`src/rtl/mem_burst_reader_if.sv`:
```
// Bus bundle for mem_burst_reader: command port, streaming output port,
// status, and the memory read port.
//
// Handshake rules on both valid/ready pairs: a transfer happens on a rising
// clock edge where valid and ready are both high. Once a producer raises valid
// it holds valid and its payload stable until that transfer happens. valid
// never depends combinationally on ready.
//
// The slave modport is the burst reader itself. The master modport is
// everything around it: the command source, the consumer and the memory.
interface mem_burst_reader_if #(
  parameter int AW = 6,
  parameter int DW = 32
);
  // Command port
  logic          cmd_valid;
  logic          cmd_ready;
  logic [AW-1:0] cmd_addr;
  logic [AW:0]   cmd_len;

  // Streaming output port
  logic          out_valid;
  logic          out_ready;
  logic [DW-1:0] out_data;
  logic          out_last;

  // Status
  logic          busy;

  // Memory read port (one-cycle read latency)
  logic [AW-1:0] mem_addr;
  logic          mem_ren;
  logic [DW-1:0] mem_dout;

  modport master (
    output cmd_valid, cmd_addr, cmd_len, out_ready, mem_dout,
    input  cmd_ready, out_valid, out_data, out_last, busy, mem_addr, mem_ren
  );

  modport slave (
    input  cmd_valid, cmd_addr, cmd_len, out_ready, mem_dout,
    output cmd_ready, out_valid, out_data, out_last, busy, mem_addr, mem_ren
  );
endinterface

```
`src/rtl/mem_burst_reader.sv`:
```
// mem_burst_reader: takes a (start address, length) command, issues
// consecutive single-cycle reads to a 64-word scratch memory (addresses wrap
// modulo 64), and streams the returned words out through a 2-entry buffer,
// marking the final beat with out_last.
module mem_burst_reader #(
  parameter int AW = 6,
  parameter int DW = 32
) (
  input  logic              clk,
  input  logic              reset,
  mem_burst_reader_if.slave bus,
  output logic [1:0]        o_dbg_state
);

  typedef enum logic [1:0] {
    S_IDLE  = 2'd0,
    S_ISSUE = 2'd1,
    S_DRAIN = 2'd2
  } state_t;

  localparam logic [AW-1:0] ADDR_ONE = 1;
  localparam logic [AW:0]   LEN_ONE  = 1;

  // Control state
  state_t        r_state;
  logic [AW-1:0] r_addr;      // next read address
  logic [AW:0]   r_remain;    // reads still to issue
  logic [AW:0]   r_len;       // length of the burst in progress
  logic [AW:0]   r_beat;      // beats already delivered to the consumer

  // Read pipeline and output buffer
  logic          r_pend;      // a read was issued last cycle; data is on mem_dout now
  logic [DW-1:0] r_buf0;
  logic [DW-1:0] r_buf1;
  logic          r_wr_ptr;
  logic          r_rd_ptr;
  logic [1:0]    r_occ;

  logic          w_out_valid;
  logic          w_pop;
  logic          w_push;
  logic          w_ren;
  logic          w_last;
  logic          w_accept;
  logic [2:0]    w_inflight;
  logic [2:0]    w_limit;
  logic [AW:0]   w_last_beat;

  assign w_out_valid = (r_occ != 2'd0);
  assign w_pop       = w_out_valid && bus.out_ready;
  assign w_push      = r_pend;

  // A new read is allowed only if, after this cycle's pop, the words already
  // buffered plus the one in flight leave a free slot for it. This is what
  // keeps the 2-entry buffer from overflowing under backpressure.
  assign w_inflight  = {1'b0, r_occ} + {2'b00, r_pend};
  assign w_limit     = 3'd2 + {2'b00, w_pop};
  assign w_ren       = (r_state == S_ISSUE) && (w_inflight < w_limit);

  assign w_last_beat = r_len - LEN_ONE;
  assign w_last      = w_out_valid && (r_beat == w_last_beat);

  // Zero-length commands are consumed in IDLE without starting a burst.
  assign w_accept    = (r_state == S_IDLE) && bus.cmd_valid && (bus.cmd_len != '0);

  // Burst control FSM: accept commands, walk the address, and wait for the
  // last beat to leave.
  always_ff @(posedge clk) begin
    if (reset) begin
      r_state  <= S_IDLE;
      r_addr   <= '0;
      r_remain <= '0;
      r_len    <= '0;
    end else begin
      case (r_state)
        S_IDLE: begin
          if (w_accept) begin
            r_addr   <= bus.cmd_addr;
            r_remain <= bus.cmd_len;
            r_len    <= bus.cmd_len;
            r_state  <= S_ISSUE;
          end
        end
        S_ISSUE: begin
          if (w_ren) begin
            r_addr   <= r_addr + ADDR_ONE;  // natural wrap 63 -> 0
            r_remain <= r_remain - LEN_ONE;
            if (r_remain == LEN_ONE) begin
              r_state <= S_DRAIN;
            end
          end
        end
        S_DRAIN: begin
          if (w_pop && w_last) begin
            r_state <= S_IDLE;
          end
        end
        default: begin
          r_state <= S_IDLE;
        end
      endcase
    end
  end

  // Delivered-beat counter; it tells out_last which head entry ends the burst.
  always_ff @(posedge clk) begin
    if (reset) begin
      r_beat <= '0;
    end else if (w_accept) begin
      r_beat <= '0;
    end else if (w_pop) begin
      r_beat <= r_beat + LEN_ONE;
    end
  end

  // Read-data capture into the 2-entry FIFO. Only cycles following an issued
  // read push; the memory's idle zero output is never stored.
  always_ff @(posedge clk) begin
    if (reset) begin
      r_pend   <= 1'b0;
      r_buf0   <= '0;
      r_buf1   <= '0;
      r_wr_ptr <= 1'b0;
      r_rd_ptr <= 1'b0;
      r_occ    <= 2'd0;
    end else begin
      r_pend <= w_ren;
      if (w_push) begin
        if (r_wr_ptr) begin
          r_buf1 <= bus.mem_dout;
        end else begin
          r_buf0 <= bus.mem_dout;
        end
        r_wr_ptr <= ~r_wr_ptr;
      end
      if (w_pop) begin
        r_rd_ptr <= ~r_rd_ptr;
      end
      case ({w_push, w_pop})
        2'b10:   r_occ <= r_occ + 2'd1;
        2'b01:   r_occ <= r_occ - 2'd1;
        default: r_occ <= r_occ;
      endcase
    end
  end

  assign bus.cmd_ready = (r_state == S_IDLE);
  assign bus.busy      = (r_state != S_IDLE);
  assign bus.out_valid = w_out_valid;
  assign bus.out_data  = r_rd_ptr ? r_buf1 : r_buf0;
  assign bus.out_last  = w_last;
  assign bus.mem_addr  = r_addr;
  assign bus.mem_ren   = w_ren;
  assign o_dbg_state   = r_state;

endmodule

```
`src/flat_wrapper.sv`:
```
// flat-port wrapper written by rule: the top's interface ports become plain ports
module mem_burst_reader_flat 
#(
  parameter int AW = 6,
  parameter int DW = 32
)
  (clk, reset, o_dbg_state, bus_cmd_valid, bus_cmd_addr, bus_cmd_len, bus_out_ready, bus_mem_dout, bus_cmd_ready, bus_out_valid, bus_out_data, bus_out_last, bus_busy, bus_mem_addr, bus_mem_ren);
  mem_burst_reader_if #(.AW(AW), .DW(DW)) bus_i ();
  input  logic clk;
  input  logic reset;
  output logic [1:0] o_dbg_state;
  input wire logic [$bits(bus_i.cmd_valid)-1:0] bus_cmd_valid;
  input wire logic [$bits(bus_i.cmd_addr)-1:0] bus_cmd_addr;
  input wire logic [$bits(bus_i.cmd_len)-1:0] bus_cmd_len;
  input wire logic [$bits(bus_i.out_ready)-1:0] bus_out_ready;
  input wire logic [$bits(bus_i.mem_dout)-1:0] bus_mem_dout;
  output wire logic [$bits(bus_i.cmd_ready)-1:0] bus_cmd_ready;
  output wire logic [$bits(bus_i.out_valid)-1:0] bus_out_valid;
  output wire logic [$bits(bus_i.out_data)-1:0] bus_out_data;
  output wire logic [$bits(bus_i.out_last)-1:0] bus_out_last;
  output wire logic [$bits(bus_i.busy)-1:0] bus_busy;
  output wire logic [$bits(bus_i.mem_addr)-1:0] bus_mem_addr;
  output wire logic [$bits(bus_i.mem_ren)-1:0] bus_mem_ren;
  assign bus_i.cmd_valid = bus_cmd_valid;
  assign bus_i.cmd_addr = bus_cmd_addr;
  assign bus_i.cmd_len = bus_cmd_len;
  assign bus_i.out_ready = bus_out_ready;
  assign bus_i.mem_dout = bus_mem_dout;
  assign bus_cmd_ready = bus_i.cmd_ready;
  assign bus_out_valid = bus_i.out_valid;
  assign bus_out_data = bus_i.out_data;
  assign bus_out_last = bus_i.out_last;
  assign bus_busy = bus_i.busy;
  assign bus_mem_addr = bus_i.mem_addr;
  assign bus_mem_ren = bus_i.mem_ren;
  mem_burst_reader #(.AW(AW), .DW(DW)) u_core (.clk(clk), .reset(reset), .bus(bus_i), .o_dbg_state(o_dbg_state));
endmodule
```
`config.mk`:
```
export PLATFORM = ihp-sg13g2
export DESIGN_NAME = mem_burst_reader_flat
export DESIGN_NICKNAME = d
export VERILOG_FILES = /design/src/rtl/mem_burst_reader_if.sv /design/src/rtl/mem_burst_reader.sv /design/src/flat_wrapper.sv
export SDC_FILE = /design/constraint.sdc
export NUM_CORES = 1
export LEC_CHECK = 0
export BUFFER_PORTS_ARGS = -buffer_cell sg13g2_buf_2
export CORE_MARGIN = 20
export CORE_UTILIZATION = 50
export CTS_BUF_LIST = sg13g2_buf_4
export DETAILED_ROUTE_END_ITERATION = 10
export PLACE_DENSITY = 0.74
export RECOVER_POWER = 25
export SLEW_MARGIN = 20
export SYNTH_ARGS = -nofsm -noshare
export SYNTH_HDL_FRONTEND = slang
export SYNTH_SLANG_ARGS = --single-unit
```
`constraint.sdc`:
```
create_clock -name clk -period 2.2 [get_ports clk]
set_input_delay 0.22 -clock clk [delete_from_list [all_inputs] [get_ports clk]]
set_output_delay 0.22 -clock clk [all_outputs]
set_load 0.01 [all_outputs]
```
==> flow_summary.toml, run 1 <==
[run_status]
run_status = "finished with violations"
violations = "fanout limit"

[sta]
worstMarginPinSlew_ns = 0.369
post-route-period-util = 0.762
setup_viol = 0
fin_crit_ns = 1.68
rsz0062_at_grt = "false"
finalSetupTns_ns = 0
hold_violations = 0
fin_skew_ns = 0.00743
slew_viol_final = 0
slew-limit-headroom = 0.853
drv_fanout = 1
timing.final.ws_setup_ns = 0.523
worst_hold_slack_ns = 0.0729
fmax_mhz = 596

[power]
leakage_nw = 469
powerDensity_nw_per_um2 = 345
ir_drop_v = 0.00542

[layout]
mostFrequentLayoutCells = "nand2_1, dfrbpq_1, tiehi"
layout_commonest_cell = "nand2_1"
drive_gt1_frac = 0.139
nets = 814
n_fill_cell = 982
area_delta_synth_final_pct = 19.1
antenna_cells = 0

[logic_synthesis]
synthDistinctLibCells = 36
synth_seq_area_share = 0.524
post_synth_instance_area_um2 = 9170
muxShareOfSynthArea = 0.0811
synth-compound-area-share = 0.115
netlist_instances = 554
synth_comb_area_leader = "simple AND/OR/NAND/NOR gates"
ys_ff_latch = 98
synthXorXnorAreaFrac = 0.0237
syn_avg_cell_area_um2 = 16.5
yosysWarningCount = 1
synthFlopType = "dfrbpq_1"
synth-simple-area-share = 0.208

[grt]
busiest_layer = "Metal2"
grt_use_metal3 = 0.117
grt_max_degree = 17
grt.metal4_usage = 0
grt_pass1_vias = 4297
grt.overflow.total = 0
grt_use_metal2 = 0.209
antenna_found_initial = 0
grt_pass1_wl_um = 28100
grt_usage = 0.0788

[placement]
portBuffers = 93
routabilityCongestion = 0.538
place_ws_ns = 0.540
dp_hpwl_um = 14000

[floorplanning]
die_h_um = 175
fp.coreArea_um2 = 17800
die_w_um = 175
ioPinCount = 94
die-area_um2 = 30800
tap_cells = 0
rows = 35
initial_core_util = 0.514

[clocking]
cts_made_buffers = 17
cts_resized = 0
cts_max_path_buffers = 2
cts.clk_slew.worst_paths_ns = 0.05
postCtsHoldBufs = 0
cts_tree = "built"
cts.root.buffer_cell = "buf_4"
cts_sinks = 98
cts.htree.levels = 4
post-cts-setup-buffers = 0
clk_latency_ns = 0.29

[critical_path]
start_kind = "register"
worstSetupEndpointType = "register"
critPathArrivalTime_ns = 1.85
crit_required_ns = 2.37
worst_r2r_path_depth = 7
critPathMaxFanout = 8
crit_type = "reg2reg"

[detailed_routing]
wl_um = 17600
drtIter0Drc = 160
dr.pass1.iters = 4
drtAntennaViolNets = 0
vias = 4165
wire_per_inst_um = 22.6
drc_errors = 0
viasPerCell = 5.36

[job]
maxCapViolations = 0

[min_path]
hold_class = "in2reg"
hold_depth = 2
==> power by group <==
part / internal [mW] / switching [mW]
clock: 0.302 / 0.394
sequential: 2.53 / 0.0561
combinational: 0.206 / 0.279
total: 3.04 / 0.729
==> path summary, 6_finish.rpt <==
kind	from	endpoint	slack, ns
max	u_core.o_dbg_state[0]	u_core.bus.mem_addr[3]	0.52
min	reset	u_core.r_remain[4]	0.07
min reg2reg	u_core.r_buf1[21]	u_core.r_buf1[21]	0.30
max reg2reg	u_core.o_dbg_state[0]	u_core.bus.mem_addr[3]	0.52
==> Yosys cell counts (2+ instances only) <==
master      n  area [um^2]
a21oi_1    90          816
a21oi_2     2         29.0
a22oi_1     3         32.5
and2_1     13          118
buf_1      33          240
buf_16      2         90.7
buf_4       2         29.0
dfrbpq_1   98         4800
inv_1       8         43.5
mux2_1     41          744
nand2_1   146         1060
nand2b_1    5         45.4
nand3_1     9         81.6
nor2_1     29          210
nor2_2      2         21.8
nor2b_1     4         36.3
nor3_1      9         81.6
nor4_1      3         32.7
nor4_2      2         43.5
o21ai_1    18          163
or2_1       7         63.5
xnor2_1    10          145
xor2_1      5         72.6
==> critical path, stage by stage (launching register included) <==
cell      delay (ns)
dfrbpq_1        0.23
nor2b_1         0.35
o21ai_1         0.26
and2_2          0.19
buf_1           0.13
buf_1           0.15
o21ai_1         0.14
a21oi_1         0.10
==> layout make-up <==
cell class | count | area [um^2] | share of cell area
Clock buffer | 17 | 247 | 0.0226
Sequential cell | 98 | 4800 | 0.440
Timing Repair Buffer | 134 | 1120 | 0.103
Inverter | 8 | 43.5 | 0.00399
Multi-Input combinational cell | 408 | 3920 | 0.359
Tie cell | 98 | 711 | 0.0651
Clock inverter | 14 | 76.2 | 0.00698
==> layer usage <==
metal,up-vias,share of wire,wire length (um)
Metal1,2259,-,-
Metal2,1835,0.55,9640
Metal3,71,0.43,7500
Metal4,0,0.026,450
Metal5,-,0,0
==> sequential cells by signal, indices dropped and copies added, names as in the netlist <==
signal	cells
u_core.r_buf0	32
u_core.r_buf1	32
u_core.r_beat	7
u_core.r_len	7
u_core.r_remain	7
u_core.bus.mem_addr	6
u_core.o_dbg_state	2
u_core.r_occ	2
u_core.r_pend	1
u_core.r_rd_ptr	1
u_core.r_wr_ptr	1
==> cell families (layout without fill, tap and decap cells) <==
| logic type | count (synthesis) | after routing |
|---|---|---|
| buffers and inverters | 47 | 173 |
| muxes | 41 | 41 |
| other | 1 | 98 |
| and+or+nand+nor | 238 | 238 |
| AOI/OAI and AO/OA | 114 | 114 |
| xor gates and xnor gates | 15 | 15 |
| DFF | 98 | 98 |
==> per-stage QoR <==
stage                     total power [mW]  area [um^2]   util  instances
after global routing                  3.92        10900  0.612        777
after global placement                3.10        10600  0.595        746
after floorplan                       2.97         9870      -        651
final                                 3.77        10900  0.612        777
after detailed placement              3.11        10600  0.595        746
after CTS                             3.80        10900  0.613        777
Power figures use the tool's default switching activity.
==> inputs of run 2 (changes only) <==
==> constraint.sdc (replaced) <==
create_clock -name clk -period 1.7 [get_ports clk]
set_input_delay 0.17 -clock clk [delete_from_list [all_inputs] [get_ports clk]]
set_output_delay 0.17 -clock clk [all_outputs]
set_load 0.01 [all_outputs]
==> run 2 against run 1 <==
Against the previous run:
- the flow still finishes with violations (fanout limit)
- final cell count grew 0.13%
- sequential share of layout area hardly changed
- global-route usage shrank 0.23 points
- hold slack worse by 0.043 ns
- sequential power increased by 29%
- final area hardly changed
- combinational power up 28%
- sequential cell count unchanged
- largest cell class unchanged
- setup slack got worse by 0.37 ns
==> flow_summary.toml, run 2 (synthesized netlist as in run 1, its figures left out) <==
[run_status]
run_status = "finished with violations"
violations = "fanout limit"

[critical_path]
critPathMaxFanout = 5
worstSetupEndpointType = "output pin"
crit_required_ns = 1.53
start_kind = "register"
critPathArrivalTime_ns = 1.38
crit_type = "reg2out"

[power]
powerDensity_nw_per_um2 = 447
leakage_nw = 472
ir_drop_v = 0.00447

[sta]
rsz0062_at_grt = "false"
drv_fanout = 1
setup_viol = 0
fmax_mhz = 645
hold_violations = 0
slew_viol_final = 0
fin_crit_ns = 1.55
timing.final.ws_setup_ns = 0.149
finalSetupTns_ns = 0
post-route-period-util = 0.912
slew-limit-headroom = 0.853
worstMarginPinSlew_ns = 0.368
fin_skew_ns = 0.00915

[clocking]
cts.clk_slew.worst_paths_ns = 0.06
cts_resized = 0
cts_tree = "built"
cts_made_buffers = 17
clk_latency_ns = 0.30
cts_max_path_buffers = 2
cts.htree.levels = 4
cts_sinks = 98
postCtsHoldBufs = 0
cts.root.buffer_cell = "buf_4"
post-cts-setup-buffers = 0

[grt]
grt_pass1_wl_um = 27600
grt_pass1_vias = 4294
grt.overflow.total = 0
grt_usage = 0.0765
grt_max_degree = 17
antenna_found_initial = 0

[layout]
nets = 815
mostFrequentLayoutCells = "nand2_1, dfrbpq_1, tiehi"
drive_gt1_frac = 0.139
antenna_cells = 0
largestRegisters = "u_core.r_buf0: 32 flops, u_core.r_buf1: 32 flops"
layout_commonest_cell = "nand2_1"
area_delta_synth_final_pct = 19.2

[detailed_routing]
vias = 4125
wire_per_inst_um = 22.0
wl_um = 17200
drc_errors = 0
drtIter0Drc = 171
drtAntennaViolNets = 0
dr.pass1.iters = 4
viasPerCell = 5.30

[floorplanning]
die-area_um2 = 30800
tap_cells = 0
die_h_um = 175
fp.coreArea_um2 = 17800
die_w_um = 175
initial_core_util = 0.514
ioPinCount = 94
rows = 35

[placement]
routabilityCongestion = 0.542
portBuffers = 93
place_ws_ns = 0.462
dp_hpwl_um = 13500

[job]
maxCapViolations = 0

[min_path]
hold_class = "in2reg"
==> run 2: cell types whose count changed in the layout (fill, tap and decap cells not counted), sizes merged <==
| cell | delta |
|---|---|
| buf | +1 |
==> run 2: critical path, cell delays in order (launching register included) <==
cell and delay, ns:
dfrbpq_1 0.22, nor4_2 0.20, nand2b_1 0.14, nor4_1 0.16
a21oi_1 0.06, a21oi_1 0.12, and2_1 0.11, buf_2 0.08
==> run 2: final timing paths <==
path / startpoint / slack [ns] / depth (start not counted) / to
max: u_core.r_len[0] / 0.15 / 7 / bus_out_last
min reg2reg: u_core.r_buf0[1] / 0.30 / 2 / u_core.r_buf0[1]
max reg2reg: u_core.r_pend / 0.45 / 7 / u_core.bus.mem_addr[2]
min: reset / 0.03 / 2 / u_core.r_remain[5]
==> run 2: layout make-up <==
| type | count | area [um^2] |
|---|---|---|
| Sequential cell | 98 | 4800 |
| Multi-Input combinational cell | 408 | 3910 |
| Clock buffer | 17 | 247 |
| Fill cell | 963 | 6920 |
| Timing Repair Buffer | 135 | 1130 |
| Inverter | 8 | 43.5 |
| Tie cell | 98 | 711 |
| Clock inverter | 14 | 76.2 |
==> run 2: per-layer routing <==
| layer | GRT usage | up-vias | part of all wire | wire (um) |
|---|---|---|---|---|
| Metal4 | 0 | 0 | 0.013 | 226 |
| Metal2 | 0.200 | 1813 | 0.56 | 9590 |
| Metal3 | 0.116 | 53 | 0.43 | 7340 |
| Metal5 | 0 | - | 0 | 0 |
| Metal1 | - | 2259 | - | - |
==> run 2: metrics by stage <==
stage          total power, mW   util  cell area (um^2)  cells  hold WS (ns)
2_1_floorplan             3.84      -              9870    651         0.276
3_3_place_gp              4.01  0.596             10600    747         0.286
3_5_place_dp              4.03  0.596             10600    747         0.290
4_1_cts                   4.92  0.614             11000    778        0.0258
5_1_grt                   5.08  0.612             10900    778        0.0128
6_report                  4.89  0.612             10900    778        0.0304
==> run 2: report_power, final <==
group          switching, mW  internal [mW]  total [mW]
Combinational          0.354          0.270       0.624
Clock                  0.519          0.391       0.910
Sequential            0.0742           3.28        3.35
Total                  0.948           3.94        4.89
